[config.mk]
export PLATFORM = asap7
export DESIGN_NAME = abz_gen_flat
export DESIGN_NICKNAME = d
export VERILOG_FILES = /design/src/rtl/abz_pkg.sv /design/src/rtl/abz_gen_if.sv /design/src/rtl/abz_gen_timer.sv /design/src/rtl/abz_gen.sv /design/src/flat_wrapper.sv
export SDC_FILE = /design/constraint.sdc
export NUM_CORES = 1
export LEC_CHECK = 0
export BUFFER_PORTS_ARGS = -buffer_cell BUFx3_ASAP7_75t_R
export CORE_ASPECT_RATIO = 1.2
export CORE_MARGIN = 1
export CORE_UTILIZATION = 64
export CORNER = TC
export CTS_CLUSTER_SIZE = 30
export DETAILED_ROUTE_END_ITERATION = 8
export GPL_ROUTABILITY_DRIVEN = 0
export GPL_TIMING_DRIVEN = 0
export PLACE_DENSITY = 0.95
export SLEW_MARGIN = 0
export SYNTH_ARGS = -nofsm -noshare
export SYNTH_HDL_FRONTEND = slang
export SYNTH_HIERARCHICAL = 1
export SYNTH_MINIMUM_KEEP_SIZE = 0
export SYNTH_SLANG_ARGS = --single-unit
[constraint.sdc]
# times in ps, capacitances in fF
create_clock -name CLK -period 1720 [get_ports CLK]
set_input_delay 86 -clock CLK [delete_from_list [all_inputs] [get_ports CLK]]
set_output_delay 86 -clock CLK [all_outputs]
set_load 3 [all_outputs]
[src/rtl/abz_pkg.sv]
// Shared definitions for the ABZ quadrature generator: FSM state encoding and
// the position-to-AB phase mapping used by the output registers.
package abz_pkg;

  typedef enum logic [1:0] {
    ST_IDLE = 2'd0,
    ST_RUN  = 2'd1,
    ST_DONE = 2'd2
  } abz_state_t;

  localparam int ABZ_SYNC_STAGES = 2;

  // Returns {A, B}; forward counting walks AB 00 -> 10 -> 11 -> 01 -> 00.
  function automatic logic [1:0] pos_to_ab(input logic [1:0] pos);
    return {pos[1] ^ pos[0], pos[1]};
  endfunction

endpackage

[src/rtl/abz_gen_if.sv]
// Move-command channel of the ABZ generator.
// Valid/ready: the master holds CMD_VALID, TARGET and DIV; a command is taken
// on the rising CLK edge where CMD_VALID and CMD_READY are both high. The slave
// never queues a command offered while CMD_READY is low.
interface abz_gen_if #(
  parameter int BIT_LENGTH = 12,
  parameter int DIV_WIDTH  = 16
);
  logic                  CMD_VALID;
  logic                  CMD_READY;
  logic [BIT_LENGTH-1:0] TARGET;
  logic [DIV_WIDTH-1:0]  DIV;

  modport master (
    output CMD_VALID,
    output TARGET,
    output DIV,
    input  CMD_READY
  );

  modport slave (
    input  CMD_VALID,
    input  TARGET,
    input  DIV,
    output CMD_READY
  );
endinterface

[src/rtl/abz_gen_timer.sv]
// Step-period down-counter: load a period, pulse o_tick every period clocks
// while enabled, clear to zero on request.
module abz_gen_timer #(
  parameter int DIV_WIDTH = 16
) (
  input  logic                 clk,
  input  logic                 rst_n,
  input  logic                 i_load,
  input  logic [DIV_WIDTH-1:0] i_period,
  input  logic                 i_en,
  input  logic                 i_clear,
  output logic                 o_tick
);

  logic [DIV_WIDTH-1:0] r_period;
  logic [DIV_WIDTH-1:0] r_cnt;

  // Expiry is the last count of the period, so the edge lands exactly
  // i_period clocks after the load.
  assign o_tick = i_en && (r_cnt == DIV_WIDTH'(1));

  always_ff @(posedge clk or negedge rst_n) begin
    if (!rst_n) begin
      r_period <= '0;
      r_cnt    <= '0;
    end else if (i_clear) begin
      r_cnt <= '0;
    end else if (i_load) begin
      r_period <= i_period;
      r_cnt    <= i_period;
    end else if (o_tick) begin
      r_cnt <= r_period;
    end else if (i_en && (r_cnt != '0)) begin
      r_cnt <= r_cnt - DIV_WIDTH'(1);
    end
  end

endmodule

[src/rtl/abz_gen.sv]
// ABZ quadrature encoder emulator: steps an emulated position toward a
// commanded target at a programmable rate and drives registered A/B/Z lines.
module abz_gen
  import abz_pkg::*;
#(
  parameter int BIT_LENGTH = 12,
  parameter int DIV_WIDTH  = 16,
  parameter int Z_POS      = 0
) (
  input  logic                  CLK,
  input  logic                  ARSTN,
  abz_gen_if.slave              cmd,
  input  logic                  ABORT_H,
  input  logic                  EN_INIT_IN,
  input  logic [BIT_LENGTH-1:0] INIT_COUNT,
  output logic                  A_OUT,
  output logic                  B_OUT,
  output logic                  Z_OUT,
  output logic [BIT_LENGTH-1:0] POS_OUT,
  output logic                  DONE_OUT,
  output abz_state_t            STATE_OUT
);

  localparam logic [BIT_LENGTH-1:0] LP_Z = BIT_LENGTH'(Z_POS);

  logic [ABZ_SYNC_STAGES-1:0] r_sync;
  logic                       w_rst_n;

  abz_state_t            r_state;
  logic                  r_ready;
  logic                  r_done;
  logic [BIT_LENGTH-1:0] r_pos;
  logic [BIT_LENGTH-1:0] r_target;
  logic                  r_rev;
  logic                  r_a;
  logic                  r_b;
  logic                  r_z;

  logic                  w_tick;
  logic                  w_accept;
  logic                  w_start;
  logic                  w_step;
  logic                  w_arrive;
  logic                  w_preset;
  logic                  w_timer_clear;
  logic                  w_timer_en;
  logic [BIT_LENGTH-1:0] w_diff;
  logic [BIT_LENGTH-1:0] w_pos_step;
  logic [BIT_LENGTH-1:0] w_pos_nxt;
  logic [DIV_WIDTH-1:0]  w_period;

  // Reset asserts immediately and releases two CLK edges after ARSTN rises.
  always_ff @(posedge CLK or negedge ARSTN) begin
    if (!ARSTN) begin
      r_sync <= '0;
    end else begin
      r_sync <= {r_sync[ABZ_SYNC_STAGES-2:0], 1'b1};
    end
  end

  assign w_rst_n = r_sync[ABZ_SYNC_STAGES-1];

  always_comb begin
    w_diff        = cmd.TARGET - r_pos;
    w_period      = (cmd.DIV == '0) ? DIV_WIDTH'(1) : cmd.DIV;
    w_accept      = (r_state == ST_IDLE) && cmd.CMD_VALID;
    w_start       = w_accept && (w_diff != '0);
    w_preset      = (r_state == ST_IDLE) && !cmd.CMD_VALID && EN_INIT_IN;
    w_timer_en    = (r_state == ST_RUN);
    // An abort in the same cycle as a timer tick swallows that edge.
    w_step        = (r_state == ST_RUN) && !ABORT_H && w_tick;
    w_pos_step    = r_rev ? (r_pos - BIT_LENGTH'(1)) : (r_pos + BIT_LENGTH'(1));
    w_arrive      = w_step && (w_pos_step == r_target);
    w_timer_clear = (r_state == ST_RUN) && (ABORT_H || w_arrive);
    w_pos_nxt     = r_pos;
    if (w_step) begin
      w_pos_nxt = w_pos_step;
    end else if (w_preset) begin
      w_pos_nxt = INIT_COUNT;
    end
  end

  abz_gen_timer #(
    .DIV_WIDTH (DIV_WIDTH)
  ) u_timer (
    .clk      (CLK),
    .rst_n    (w_rst_n),
    .i_load   (w_start),
    .i_period (w_period),
    .i_en     (w_timer_en),
    .i_clear  (w_timer_clear),
    .o_tick   (w_tick)
  );

  always_ff @(posedge CLK or negedge w_rst_n) begin
    if (!w_rst_n) begin
      r_state  <= ST_IDLE;
      r_ready  <= 1'b1;
      r_done   <= 1'b0;
      r_pos    <= '0;
      r_target <= '0;
      r_rev    <= 1'b0;
      r_a      <= 1'b0;
      r_b      <= 1'b0;
      r_z      <= (LP_Z == '0);
    end else begin
      // Line outputs are derived from the next position so they change
      // in the same cycle as POS_OUT.
      r_pos        <= w_pos_nxt;
      {r_a, r_b}   <= pos_to_ab(w_pos_nxt[1:0]);
      r_z          <= (w_pos_nxt == LP_Z);
      r_done       <= 1'b0;
      case (r_state)
        ST_IDLE: begin
          if (w_accept) begin
            r_target <= cmd.TARGET;
            // Half-range distance has MSB set and therefore runs reverse.
            r_rev    <= w_diff[BIT_LENGTH-1];
            r_ready  <= 1'b0;
            if (w_start) begin
              r_state <= ST_RUN;
            end else begin
              r_state <= ST_DONE;
              r_done  <= 1'b1;
            end
          end
        end
        ST_RUN: begin
          if (ABORT_H) begin
            r_state <= ST_IDLE;
            r_ready <= 1'b1;
          end else if (w_arrive) begin
            r_state <= ST_DONE;
            r_done  <= 1'b1;
          end
        end
        ST_DONE: begin
          r_state <= ST_IDLE;
          r_ready <= 1'b1;
        end
        default: begin
          r_state <= ST_IDLE;
          r_ready <= 1'b1;
        end
      endcase
    end
  end

  assign cmd.CMD_READY = r_ready;
  assign A_OUT         = r_a;
  assign B_OUT         = r_b;
  assign Z_OUT         = r_z;
  assign POS_OUT       = r_pos;
  assign DONE_OUT      = r_done;
  assign STATE_OUT     = r_state;

endmodule

[src/flat_wrapper.sv]
// flat-port wrapper written by rule: the top's interface ports become plain ports
module abz_gen_flat import abz_pkg::*;
#(
  parameter int BIT_LENGTH = 12,
  parameter int DIV_WIDTH  = 16,
  parameter int Z_POS      = 0
)
  (CLK, ARSTN, ABORT_H, EN_INIT_IN, INIT_COUNT, A_OUT, B_OUT, Z_OUT, POS_OUT, DONE_OUT, STATE_OUT, cmd_CMD_VALID, cmd_TARGET, cmd_DIV, cmd_CMD_READY);
  abz_gen_if #(.BIT_LENGTH(BIT_LENGTH), .DIV_WIDTH(DIV_WIDTH)) cmd_i ();
  input  logic CLK;
  input  logic ARSTN;
  input  logic ABORT_H;
  input  logic EN_INIT_IN;
  input  logic [BIT_LENGTH-1:0] INIT_COUNT;
  output logic A_OUT;
  output logic B_OUT;
  output logic Z_OUT;
  output logic [BIT_LENGTH-1:0] POS_OUT;
  output logic DONE_OUT;
  output abz_state_t STATE_OUT;
  input wire logic [$bits(cmd_i.CMD_VALID)-1:0] cmd_CMD_VALID;
  input wire logic [$bits(cmd_i.TARGET)-1:0] cmd_TARGET;
  input wire logic [$bits(cmd_i.DIV)-1:0] cmd_DIV;
  output wire logic [$bits(cmd_i.CMD_READY)-1:0] cmd_CMD_READY;
  assign cmd_i.CMD_VALID = cmd_CMD_VALID;
  assign cmd_i.TARGET = cmd_TARGET;
  assign cmd_i.DIV = cmd_DIV;
  assign cmd_CMD_READY = cmd_i.CMD_READY;
  abz_gen #(.BIT_LENGTH(BIT_LENGTH), .DIV_WIDTH(DIV_WIDTH), .Z_POS(Z_POS)) u_core (.CLK(CLK), .ARSTN(ARSTN), .cmd(cmd_i), .ABORT_H(ABORT_H), .EN_INIT_IN(EN_INIT_IN), .INIT_COUNT(INIT_COUNT), .A_OUT(A_OUT), .B_OUT(B_OUT), .Z_OUT(Z_OUT), .POS_OUT(POS_OUT), .DONE_OUT(DONE_OUT), .STATE_OUT(STATE_OUT));
endmodule
==> metrics.txt, run 1 <==
# TYPE chip_impl_metric gauge
chip_impl_metric{name="worst_clock_skew",unit="ps"} 4.947
chip_impl_metric{name="yosys.area.top_type_share",unit=""} 0.3366
chip_impl_metric{name="detailedPlacementHpwl",unit="um"} 1331
chip_impl_metric{name="post-cts-setup-buffers",unit=""} 0
chip_impl_metric{name="pin_count_of_the_biggest_net_entering_global_routing",unit=""} 26
chip_impl_metric{name="multi_input_area",unit="sq um"} 42.57
chip_impl_metric{name="grt_pass1_wl",unit="um"} 2632
chip_impl_metric{name="ctsLongestPathBuffers",unit=""} 2
chip_impl_info{name="regToRegStartpoint",value="u_core/STATE_OUT[0]"} 1
chip_impl_metric{name="drt_first_pass_iters",unit=""} 4
chip_impl_info{name="tritoncts",value="built"} 1
chip_impl_info{name="yosys-top-cells-area",value="DFFASRHQNx1 (34%), AO21x1 (7.4%), XNOR2x2 (7.0%)"} 1
chip_impl_metric{name="ant_nets",unit=""} 0
chip_impl_metric{name="clock_input_transition_at_the_sequential_cells_of_the_worst_setup_and_hold_paths",unit="ps"} 24
chip_impl_metric{name="power.ir.vdd_worst",unit="mV"} 1.893
chip_impl_metric{name="fmax",unit="GHz"} 1.512
chip_impl_metric{name="synthToLayoutAreaGrowth",unit="%"} 17.96
chip_impl_metric{name="drive_above_1_share",unit=""} 0.3602
chip_impl_metric{name="fp.dieW",unit="um"} 11.76
chip_impl_info{name="crit_type",value="reg -> reg"} 1
chip_impl_metric{name="placementRows",unit=""} 43
chip_impl_metric{name="setup_total_negative_slack",unit="ps"} 0
chip_impl_metric{name="overflow",unit=""} 0
chip_impl_metric{name="timing.final.setup_violations",unit=""} 0
chip_impl_metric{name="clk-insertion-delay-late",unit="ps"} 64
chip_impl_metric{name="die-area",unit="sq um"} 161.3
chip_impl_metric{name="port_buffers",unit=""} 63
chip_impl_metric{name="utilization",unit=""} 0.7652
chip_impl_metric{name="final-seq-area",unit="sq um"} 24.64
chip_impl_metric{name="final_net_count",unit=""} 749
chip_impl_metric{name="min_period_over_period",unit=""} 0.3845
chip_impl_metric{name="max_slew.worst_pin.slew",unit="ps"} 101.0
chip_impl_metric{name="route.detailed.drc",unit=""} 0
chip_impl_info{name="run_status",value="completed"} 1
chip_impl_metric{name="total_placed_instance_area",unit="sq um"} 84.62
chip_impl_metric{name="seq_area_frac_synth",unit=""} 0.3366
chip_impl_metric{name="first_global_vias",unit=""} 5525
chip_impl_info{name="critPathLaunch",value="u_core/STATE_OUT[0]"} 1
chip_impl_metric{name="ioPinCount",unit=""} 64
chip_impl_metric{name="synth.lib_cells_used.distinct",unit=""} 40
chip_impl_metric{name="routedWlPerCell",unit="um"} 2.097
chip_impl_metric{name="num-fill-cells",unit=""} 535
chip_impl_metric{name="numCtsBuffers",unit=""} 9
chip_impl_metric{name="ff_to_ff_setup_slack",unit="ps"} 1059
chip_impl_metric{name="post_cts_hold_buffer_count",unit=""} 0
chip_impl_metric{name="final_area",unit="sq um"} 86.36
chip_impl_metric{name="critical_path_peak_fanout",unit=""} 10
chip_impl_metric{name="fin_cells",unit=""} 794
chip_impl_metric{name="antenna_cells_inserted",unit=""} 0
chip_impl_metric{name="post_cts_resized",unit=""} 0
chip_impl_metric{name="arrival",unit="ps"} 718
chip_impl_info{name="critical_path.endpoint_type",value="register"} 1
chip_impl_metric{name="wl",unit="um"} 1665
chip_impl_info{name="synth_top_cell_by_area",value="DFFASRHQNx1"} 1
chip_impl_metric{name="dpl.cell_count",unit=""} 778
chip_impl_metric{name="synth_warnings",unit=""} 34
chip_impl_metric{name="htree_levels",unit=""} 3
chip_impl_info{name="setup_repair_after_global_routing_missed_its_margin",value="no"} 1
chip_impl_info{name="type_of_the_tightest_min_delay_check",value="in -> async"} 1
chip_impl_metric{name="postSynthCellCount",unit=""} 563
chip_impl_metric{name="static-leakage-power",unit="nW"} 60.85
chip_impl_metric{name="power_density",unit="mW/mm^2"} 4121
chip_impl_metric{name="vias",unit=""} 6006
chip_impl_metric{name="core-area",unit="sq um"} 112.8
chip_impl_metric{name="worst-r2r-cell-count",unit=""} 16
chip_impl_info{name="ctsRootBufferMaster",value="BUFx4"} 1
chip_impl_metric{name="fin_hold_ws",unit="ps"} 9.174
chip_impl_metric{name="dr.first_iter.drc_count",unit=""} 156
chip_impl_metric{name="finalCriticalPeriod",unit="ps"} 661.3
chip_impl_metric{name="initial_cell_density_of_the_core",unit=""} 0.6487
chip_impl_metric{name="final_count_of_hold_timing_violations",unit=""} 0
chip_impl_info{name="worstSetupStartpointType",value="register"} 1
chip_impl_metric{name="slew_violations",unit=""} 0
chip_impl_metric{name="critical_path_required",unit="ps"} 1777
chip_impl_info{name="most_common_cell_after_layout_fill_and_taps_aside",value="BUFx3"} 1
chip_impl_metric{name="max_cap_violations",unit=""} 0
chip_impl_metric{name="synth-seq-cells",unit=""} 65
chip_impl_metric{name="viasPerCell",unit=""} 7.564
chip_impl_metric{name="synth.cell_area",unit="sq um"} 73.21
chip_impl_metric{name="max-slew-margin-rel",unit=""} 0.6844
chip_impl_metric{name="mean_cell_area_of_the_mapped_netlist",unit="sq um"} 0.1300
chip_impl_metric{name="clock_sinks",unit=""} 65
chip_impl_metric{name="grt_use_total",unit=""} 0.1261
chip_impl_metric{name="chipHeight",unit="um"} 13.72
chip_impl_info{name="most-common-layout-cells",value="BUFx3 (71), TIEHIx1 (66), DFFASRHQNx1 (65), INVx1 (65), AO21x1 (62)"} 1
==> cell usage after synthesis, drive strengths merged <==
library cell,number
OR3,18
NOR2,26
AO21,64
INV,67
AO31,3
AO222,1
TIEHI,2
MAJ,4
AOI21,13
XNOR2,32
OAI21,12
AOI211,2
AO22,1
OA211,17
BUF,37
OR5,8
NAND2,25
AND2,28
AOI221,1
OA21,21
AO221,6
OAI22,4
AO32,4
DFFASRHQN,65
AND4,20
AOI22,1
AO33,2
OR2,9
XOR2,14
AO211,1
NOR3,3
OR4,11
AND3,32
FA,1
AND5,8
==> registers in the layout, summed over array words and instances (netlist names) <==
signal,flops
u_core/r_rev,1
u_core/cmd.CMD_READY,1
u_core/u_timer/r_period,16
u_core/Z_OUT,1
u_core/u_timer/r_cnt,16
u_core/r_sync,2
u_core/DONE_OUT,1
u_core/r_target,12
u_core/POS_OUT,12
u_core/A_OUT,1
u_core/STATE_OUT,2
==> kinds of logic after synthesis <==
family                     Yosys count  share of synthesized area
DFF                                 65                     0.3366
xor gates and xnor gates            46                     0.1008
and+or+nand+nor                    188                     0.2410
AOI/OAI and AO/OA                  153                     0.2298
adders and majority gates            5                   0.009958
other                                2                   0.001195
buffers and inverters              104                    0.08066
==> path summary, 6_finish.rpt <==
path | end
max in group asynchronous | u_core/cmd.CMD_READY
min | u_core/r_sync[0]
max reg2reg | u_core/u_timer/r_cnt[10]
min reg2reg | u_core/r_sync[1]
max | u_core/u_timer/r_cnt[10]
min in group CLK | u_core/u_timer/r_period[6]
==> report_power, final <==
| part | switching (W) | total, W | internal [W] |
|---|---|---|---|
| Sequential | 0.0000184 | 0.0000913 | 0.0000729 |
| Clock | 0.0000170 | 0.0000332 | 0.0000162 |
| Combinational | 0.000112 | 0.000231 | 0.000119 |
| Total | 0.000148 | 0.000356 | 0.000208 |
==> layer usage <==
metal,global-route usage,vias to the layer above,routed length (um)
M1,-,2178,-
M2,0.2431,3216,481
M3,0.2924,531,939
M4,0.02966,81,175
M5,0.04178,0,68
M6,0,0,0
M7,0,-,0
==> per-stage QoR <==
stage / total power [W] / setup WS [ps]
after floorplan: 0.0002847 / 1126
after global placement: 0.0003145 / 1081
after detailed placement: 0.0003202 / 1073
after CTS: 0.0003530 / 1067
after global routing: 0.0003650 / 1044
final: 0.0003559 / 1059
==> critical path, cell delays in order, from the launching register on <==
cell	delay (ps)
DFFASRHQNx1	75
INVx1	30
AND2x2	30
AND5x1	52
BUFx2	43
NAND2x2	22
INVx1	25
AND2x2	28
AND4x1	29
OA211x2	28
AND4x1	30
AND5x1	56
OA21x2	36
INVx1	27
AND2x2	43
BUFx2	42
AO222x2	50
==> layout make-up <==
class,instances,share of cell area
buffer,37,0.03427
clock buffer,13,0.01705
clock inverter,3,0.003039
inverter,67,0.03427
multi-input combinational,392,0.4930
sequential,65,0.2853
tap,86,0.02904
tie,66,0.03343
timing repair buffer,65,0.07057
No activity file was read; power rests on OpenSTA's default activity.
==> run 2, diff against run 1 <==
--- a/config.mk
+++ b/config.mk
@@ -8,13 +8,13 @@
 export BUFFER_PORTS_ARGS = -buffer_cell BUFx3_ASAP7_75t_R
 export CORE_ASPECT_RATIO = 1.2
 export CORE_MARGIN = 1
-export CORE_UTILIZATION = 64
+export CORE_UTILIZATION = 60
 export CORNER = TC
 export CTS_CLUSTER_SIZE = 30
 export DETAILED_ROUTE_END_ITERATION = 8
 export GPL_ROUTABILITY_DRIVEN = 0
 export GPL_TIMING_DRIVEN = 0
-export PLACE_DENSITY = 0.95
+export PLACE_DENSITY = 0.91
 export SLEW_MARGIN = 0
 export SYNTH_ARGS = -nofsm -noshare
 export SYNTH_HDL_FRONTEND = slang
==> constraint.sdc (replaced) <==
# times in ps, capacitances in fF
create_clock -name CLK -period 610 [get_ports CLK]
set_input_delay 30.5 -clock CLK [delete_from_list [all_inputs] [get_ports CLK]]
set_output_delay 30.5 -clock CLK [all_outputs]
set_load 3 [all_outputs]
==> metrics.txt, run 2 (synthesis results as in run 1) <==
# TYPE chip_impl_metric gauge
chip_impl_metric{name="placementRows",unit=""} 44
chip_impl_metric{name="finalCriticalPeriod",unit="ps"} 594.1
chip_impl_metric{name="clock_input_transition_at_the_sequential_cells_of_the_worst_setup_and_hold_paths",unit="ps"} 21
chip_impl_metric{name="power_density",unit="mW/mm^2"} 11360
chip_impl_metric{name="critical_path.max_stage_delay",unit="ps"} 60
chip_impl_metric{name="ant_nets",unit=""} 0
chip_impl_metric{name="htree_levels",unit=""} 3
chip_impl_metric{name="core-area",unit="sq um"} 119.3
chip_impl_metric{name="routedWlPerCell",unit="um"} 2.007
chip_impl_metric{name="detailedPlacementHpwl",unit="um"} 1316
chip_impl_metric{name="fin_hold_ws",unit="ps"} 1.920
chip_impl_metric{name="die-area",unit="sq um"} 170.4
chip_impl_metric{name="clock_sinks",unit=""} 65
chip_impl_metric{name="chipHeight",unit="um"} 14.10
chip_impl_metric{name="critical_path_peak_fanout",unit=""} 10
chip_impl_metric{name="critical_path_required",unit="ps"} 654
chip_impl_metric{name="setup_total_negative_slack",unit="ps"} 0
chip_impl_info{name="critical_path.slowest_cell",value="DFFASRHQNx1"} 1
chip_impl_info{name="critical_path.top_delay_family",value="simple AND/OR/NAND/NOR gates"} 1
chip_impl_metric{name="route.detailed.drc",unit=""} 0
chip_impl_metric{name="drive_above_1_share",unit=""} 0.4005
chip_impl_info{name="run_status",value="completed"} 1
chip_impl_metric{name="max_cap_violations",unit=""} 0
chip_impl_metric{name="final_count_of_hold_timing_violations",unit=""} 0
chip_impl_metric{name="globalRoutem2Util",unit=""} 0.2275
chip_impl_metric{name="grt_use_total",unit=""} 0.1207
chip_impl_info{name="critical_path.endpoint_type",value="register"} 1
chip_impl_metric{name="overflow",unit=""} 0
chip_impl_info{name="worstSetupStartpointType",value="register"} 1
chip_impl_metric{name="fp.dieW",unit="um"} 12.08
chip_impl_metric{name="first_global_vias",unit=""} 5642
chip_impl_metric{name="initial_cell_density_of_the_core",unit=""} 0.6135
chip_impl_metric{name="static-leakage-power",unit="nW"} 64.31
chip_impl_metric{name="ioPinCount",unit=""} 64
chip_impl_metric{name="worst_clock_skew",unit="ps"} 4.074
chip_impl_metric{name="numCtsBuffers",unit=""} 9
chip_impl_metric{name="wl",unit="um"} 1670
chip_impl_info{name="crit_type",value="reg -> reg"} 1
chip_impl_metric{name="max_slew.worst_pin.slew",unit="ps"} 103.8
chip_impl_metric{name="antenna_cells_inserted",unit=""} 0
chip_impl_metric{name="dr.first_iter.drc_count",unit=""} 185
chip_impl_metric{name="port_buffers",unit=""} 63
chip_impl_info{name="crit_top_cell",value="OA21x2"} 1
chip_impl_metric{name="global_route.usage.m3",unit=""} 0.2836
chip_impl_metric{name="max-slew-margin-rel",unit=""} 0.6757
chip_impl_metric{name="ctsLongestPathBuffers",unit=""} 2
chip_impl_metric{name="viasPerCell",unit=""} 7.201
chip_impl_metric{name="gr-usage-m4",unit=""} 0.02157
chip_impl_metric{name="grt_pass1_wl",unit="um"} 2640
chip_impl_metric{name="min_period_over_period",unit=""} 0.9739
chip_impl_info{name="setup_repair_after_global_routing_missed_its_margin",value="no"} 1
chip_impl_info{name="most_common_cell_after_layout_fill_and_taps_aside",value="BUFx3"} 1
chip_impl_info{name="ctsRootBufferMaster",value="BUFx4"} 1
chip_impl_metric{name="final_net_count",unit=""} 787
chip_impl_metric{name="vias",unit=""} 5991
chip_impl_info{name="type_of_the_tightest_min_delay_check",value="in -> reg"} 1
chip_impl_metric{name="clk-insertion-delay-late",unit="ps"} 63
chip_impl_metric{name="pin_count_of_the_biggest_net_entering_global_routing",unit=""} 27
chip_impl_metric{name="power.ir.vdd_worst",unit="mV"} 4.003
chip_impl_info{name="most-common-layout-cells",value="BUFx3 (81), TIEHIx1 (66), DFFASRHQNx1 (65)"} 1
chip_impl_metric{name="synthToLayoutAreaGrowth",unit="%"} 22.33
chip_impl_metric{name="timing.final.setup_violations",unit=""} 0
chip_impl_info{name="top_regs",value="u_core/u_timer/r_cnt: 16 flops, u_core/u_timer/r_period: 16 flops"} 1
chip_impl_info{name="worstPathCellList",value="BUFx6f, INVx2, BUFx3, FAx1, OR4x1, AO21x1, OA21x2, XNOR2x2, XNOR2x2, AND4x1, AND5x2, OA21x2, NOR2x1, AND2x2, AO21x2, BUFx6f, NAND2x1, OA21x2"} 1
chip_impl_metric{name="fin_ws",unit="ps"} 15.94
chip_impl_metric{name="arrival",unit="ps"} 638
chip_impl_metric{name="drt_first_pass_iters",unit=""} 4
chip_impl_metric{name="num-fill-cells",unit=""} 570
chip_impl_metric{name="power.total",unit="W"} 0.001017
chip_impl_metric{name="preCtsSetupSlack",unit="ps"} -29.97
chip_impl_metric{name="slew_violations",unit=""} 0
chip_impl_info{name="grt_busiest_layer",value="M3"} 1
chip_impl_metric{name="fmax",unit="GHz"} 1.683
chip_impl_info{name="tritoncts",value="built"} 1
chip_impl_metric{name="path_buf_inv",unit=""} 4
run 2: final timing paths:
path / startpoint / cells after the start / endpoint / slack (ps)
hold / removal: INIT_COUNT[0] / 3 / u_core/POS_OUT[0] / 2
min in group asynchronous: ARSTN / 5 / u_core/r_sync[0] / 16
setup / recovery: u_core/r_rev / 18 / u_core/u_timer/r_cnt[8] / 16
hold reg to reg: u_core/r_sync[0] / 1 / u_core/r_sync[1] / 47
max in group asynchronous: u_core/r_sync[1] / 3 / u_core/DONE_OUT / 450
setup reg to reg: u_core/r_rev / 18 / u_core/u_timer/r_cnt[8] / 16
run 2: final cells by class:
type,instances,area [sq um],area share
Buffer,37,3.164,0.03533
Clock buffer,14,1.414,0.01579
Inverter,67,3.003,0.03354
Multi-Input combinational cell,392,42.85,0.4785
Sequential cell,65,24.64,0.2752
Tap cell,88,2.566,0.02866
Tie cell,66,2.887,0.03224
Timing Repair Buffer,103,9.025,0.1008
run 2: report_power, final:
| group | total (W) | internal [W] | switching (W) | leakage (nW) |
|---|---|---|---|---|
| registers | 0.000252 | 0.000206 | 0.0000459 | 11.2 |
| clock network | 0.0000820 | 0.0000397 | 0.0000423 | 1.65 |
| logic | 0.000684 | 0.000357 | 0.000327 | 51.4 |
| total | 0.00102 | 0.000602 | 0.000415 | 64.3 |
run 2: what timing repair did:
item                       4_1_cts  5_1_grt
hold endpoints to repair        23        3
setup endpoints to repair       20       19
resized for setup                7        7
pin swaps                        2        4
setup buffers                    6        5
hold buffers                    24        3
run 2: worst min-delay path: cells and delay by family:
family | cells | cell delay [ps]
AOI/OAI and AO/OA | 1 | 25
buffers and inverters | 2 | 21
run 2: metrics by stage:
stage	instance area, sq um	utilization	instances
floorplan	76.01	-	627
global placement	84.08	0.7047	778
detailed placement	84.68	0.7097	780
CTS	88.53	0.7419	824
global route	89.55	0.7505	832
finish	89.55	0.7505	832
run 2: per-layer routing:
metal  vias to the layer above  wire [um]
M2                        3232        508
M1                        2252          -
M7                           -          0
M3                         435        935
M6                           0          0
M4                          72        150
M5                           0         76
==> run 3, diff against run 2 <==
--- a/config.mk
+++ b/config.mk
@@ -5,7 +5,7 @@
 export SDC_FILE = /design/constraint.sdc
 export NUM_CORES = 1
 export LEC_CHECK = 0
-export BUFFER_PORTS_ARGS = -buffer_cell BUFx3_ASAP7_75t_R
+export BUFFER_PORTS_ARGS = -buffer_cell BUFx4_ASAP7_75t_R
 export CORE_ASPECT_RATIO = 1.2
 export CORE_MARGIN = 1
 export CORE_UTILIZATION = 60
@@ -18,6 +18,4 @@
 export SLEW_MARGIN = 0
 export SYNTH_ARGS = -nofsm -noshare
 export SYNTH_HDL_FRONTEND = slang
-export SYNTH_HIERARCHICAL = 1
-export SYNTH_MINIMUM_KEEP_SIZE = 0
 export SYNTH_SLANG_ARGS = --single-unit
==> metrics.txt, run 3 <==
# TYPE chip_impl_metric gauge
chip_impl_metric{name="chipHeight",unit="um"} 14.55
chip_impl_metric{name="max_cap_violations",unit=""} 0
chip_impl_info{name="synth_top_cell_by_area",value="DFFASRHQNx1"} 1
chip_impl_metric{name="wl",unit="um"} 1897
chip_impl_info{name="ctsRootBufferMaster",value="BUFx4"} 1
chip_impl_info{name="crit_type",value="reg -> reg"} 1
chip_impl_metric{name="ff_to_ff_setup_slack",unit="ps"} 51
chip_impl_info{name="setup_repair_after_global_routing_missed_its_margin",value="no"} 1
chip_impl_metric{name="dr.first_iter.drc_count",unit=""} 178
chip_impl_metric{name="dr_wl_m3",unit="um"} 1087
chip_impl_info{name="worstSetupStartpointType",value="register"} 1
chip_impl_metric{name="grt_use_total",unit=""} 0.1286
chip_impl_metric{name="detailedPlacementHpwl",unit="um"} 1489
chip_impl_info{name="worstReg2RegEnd",value="u_core.u_timer.r_cnt[5]"} 1
chip_impl_metric{name="synth-seq-cells",unit=""} 65
chip_impl_info{name="regToRegStartpoint",value="u_core.r_rev"} 1
chip_impl_metric{name="async_flop_share",unit=""} 1.000
chip_impl_metric{name="clock_input_transition_at_the_sequential_cells_of_the_worst_setup_and_hold_paths",unit="ps"} 25
chip_impl_metric{name="ctsLongestPathBuffers",unit=""} 2
chip_impl_info{name="type_of_the_tightest_min_delay_check",value="in -> async"} 1
chip_impl_metric{name="routedWlPerCell",unit="um"} 2.219
chip_impl_metric{name="timing.final.setup_violations",unit=""} 0
chip_impl_metric{name="setup_total_negative_slack",unit="ps"} 0
chip_impl_info{name="top_regs",value="u_core.u_timer.r_cnt: 16 flops, u_core.u_timer.r_period: 16 flops"} 1
chip_impl_metric{name="antenna_cells_inserted",unit=""} 0
chip_impl_metric{name="htree_levels",unit=""} 3
chip_impl_metric{name="final_net_count",unit=""} 804
chip_impl_metric{name="synth.lib_cells_used.distinct",unit=""} 42
chip_impl_metric{name="dpl.cell_count",unit=""} 823
chip_impl_metric{name="core-area",unit="sq um"} 129.4
chip_impl_metric{name="static-leakage-power",unit="nW"} 66.97
chip_impl_metric{name="yosys.area.top_type_share",unit=""} 0.3127
chip_impl_metric{name="slew_violations",unit=""} 0
chip_impl_metric{name="drive_above_1_share",unit=""} 0.3879
chip_impl_metric{name="preCtsSetupSlack",unit="ps"} 69.41
chip_impl_metric{name="placementRows",unit=""} 46
chip_impl_metric{name="fin_ws",unit="ps"} 50.91
chip_impl_metric{name="ioPinCount",unit=""} 64
chip_impl_metric{name="power.ir.vdd_worst",unit="mV"} 3.422
chip_impl_metric{name="pin_count_of_the_biggest_net_entering_global_routing",unit=""} 32
chip_impl_metric{name="clock_sinks",unit=""} 65
chip_impl_info{name="most_common_cell_after_layout_fill_and_taps_aside",value="BUFx4"} 1
chip_impl_metric{name="ant_nets",unit=""} 0
chip_impl_metric{name="worst-r2r-cell-count",unit=""} 13
chip_impl_info{name="yosys-top-cells-area",value="DFFASRHQNx1 (31%), AO21x1 (5.8%), XOR2x2 (5.5%)"} 1
chip_impl_metric{name="critical_path_peak_fanout",unit=""} 10
chip_impl_metric{name="overflow",unit=""} 0
chip_impl_metric{name="grt_pass1_wl",unit="um"} 2961
chip_impl_metric{name="worst_clock_skew",unit="ps"} 4.968
chip_impl_metric{name="finalCriticalPeriod",unit="ps"} 559.1
chip_impl_metric{name="synthToLayoutAreaGrowth",unit="%"} 19.60
chip_impl_metric{name="mean_cell_area_of_the_mapped_netlist",unit="sq um"} 0.1311
chip_impl_metric{name="drt_first_pass_iters",unit=""} 4
chip_impl_metric{name="final_count_of_hold_timing_violations",unit=""} 0
chip_impl_metric{name="die-area",unit="sq um"} 181.3
chip_impl_metric{name="synth_warnings",unit=""} 1
chip_impl_metric{name="wl_m2",unit="um"} 542
chip_impl_metric{name="initial_cell_density_of_the_core",unit=""} 0.6087
chip_impl_metric{name="num-fill-cells",unit=""} 653
chip_impl_metric{name="vias",unit=""} 6564
chip_impl_metric{name="fin_hold_ws",unit="ps"} 4.382
chip_impl_info{name="postSynth.topFlopCell",value="DFFASRHQNx1"} 1
chip_impl_metric{name="seq_area_frac_synth",unit=""} 0.3127
chip_impl_metric{name="fp.dieW",unit="um"} 12.46
chip_impl_info{name="critical_path.endpoint_type",value="register"} 1
chip_impl_info{name="tritoncts",value="built"} 1
chip_impl_metric{name="first_global_vias",unit=""} 6165
chip_impl_metric{name="route.detailed.drc",unit=""} 0
chip_impl_metric{name="port_buffers",unit=""} 63
chip_impl_metric{name="postSynthCellCount",unit=""} 601
chip_impl_info{name="most-common-layout-cells",value="BUFx4 (72), TIEHIx1 (66), DFFASRHQNx1 (65)"} 1
chip_impl_metric{name="max_slew.worst_pin.slew",unit="ps"} 84.97
chip_impl_metric{name="critical_path_required",unit="ps"} 670
chip_impl_metric{name="arrival",unit="ps"} 619
chip_impl_metric{name="fmax",unit="GHz"} 1.789
chip_impl_metric{name="clk-insertion-delay-late",unit="ps"} 65
chip_impl_metric{name="viasPerCell",unit=""} 7.677
chip_impl_metric{name="power_density",unit="mW/mm^2"} 7758
chip_impl_info{name="synthMostInstantiatedCell",value="DFFASRHQNx1"} 1
chip_impl_info{name="dr.max_layer_used",value="M5"} 1
chip_impl_metric{name="detailroute.wirelength.m4",unit="um"} 216
chip_impl_metric{name="fin_cells",unit=""} 855
chip_impl_metric{name="numCtsBuffers",unit=""} 9
chip_impl_metric{name="max-slew-margin-rel",unit=""} 0.7345
chip_impl_info{name="run_status",value="completed"} 1
chip_impl_info{name="synth_commonest_cells",value="DFFASRHQNx1 (65), INVx1 (64), AO21x1 (52)"} 1
chip_impl_metric{name="synth.cell_area",unit="sq um"} 78.79
chip_impl_metric{name="post-cts-setup-buffers",unit=""} 0
chip_impl_metric{name="min_period_over_period",unit=""} 0.9165
==> run 3: logic make-up (layout without fill, tap and decap cells) <==
kind of cell,Yosys count,after routing,share of synthesized area
AOI/OAI and AO/OA,170,170,0.2528
xor gates and xnor gates,50,50,0.1018
buffers and inverters,107,204,0.07791
DFF,65,65,0.3127
adders and majority gates,2,2,0.004256
and+or+nand+nor,206,206,0.2500
other,1,66,0.0005551
==> run 3: final cells by class <==
cell class                 count  area [sq um]  area share
buffer                        41         3.222     0.03419
clock buffer                  11         1.298     0.01377
clock inverter                 5        0.4520    0.004797
inverter                      66         2.931     0.03110
multi-input combinational    428         47.97      0.5091
sequential                    65         24.64      0.2615
tap                           92         2.683     0.02847
tie                           66         2.887     0.03064
timing repair buffer          81         8.150     0.08649
==> run 3: power by group <==
group          switching (W)  internal, W  leakage, nW
registers          0.0000328     0.000151         11.3
clock network      0.0000525    0.0000430         2.16
logic               0.000222     0.000230         53.5
total               0.000307     0.000424         67.0
==> run 3: worst max path at each step <==
stage | start | endpoint | slack [ps]
floorplan | u_core.POS_OUT[0] | u_core.u_timer.r_cnt[3] | 104
global placement | u_core.r_rev | u_core.u_timer.r_cnt[5] | 72
detailed placement | u_core.r_rev | u_core.u_timer.r_cnt[9] | 69
CTS | u_core.r_rev | u_core.u_timer.r_cnt[7] | 65
global route | u_core.r_rev | u_core.u_timer.r_cnt[4] | 48
finish | u_core.r_rev | u_core.u_timer.r_cnt[5] | 51
==> run 3: stage by stage <==
stage / instance area, sq um / power [W] / util
floorplan: 81.63 / 0.0005572 / -
global placement: 90.75 / 0.0006199 / 0.7011
detailed placement: 91.31 / 0.0006303 / 0.7055
CTS: 94.23 / 0.0007259 / 0.7280
global route: 94.23 / 0.0007511 / 0.7280
finish: 94.23 / 0.0007311 / 0.7280
==> run 3: worst max-delay path: stages (launching register included) <==
cell and delay (ps):
DFFASRHQNx1 76, INVx1 32, BUFx2 45, FAx1 29
BUFx2 38, XNOR2x2 41, XNOR2x2 31, XOR2x2 28
OR3x1 33, OR5x1 43, OR5x1 48, OA33x2 53
BUFx6f 31, OA21x2 20
==> run 3: repair_timing <==
item,CTS,global route
hold buffers,16,0
hold endpoints to repair,16,0
resized for setup,0,0
==> run 3: per-layer routing <==
layer	vias up	track usage
M6	0	0
M7	-	0
M1	2388	-
M5	0	0.03160
M2	3578	0.2448
M4	58	0.02900
M3	540	0.3094
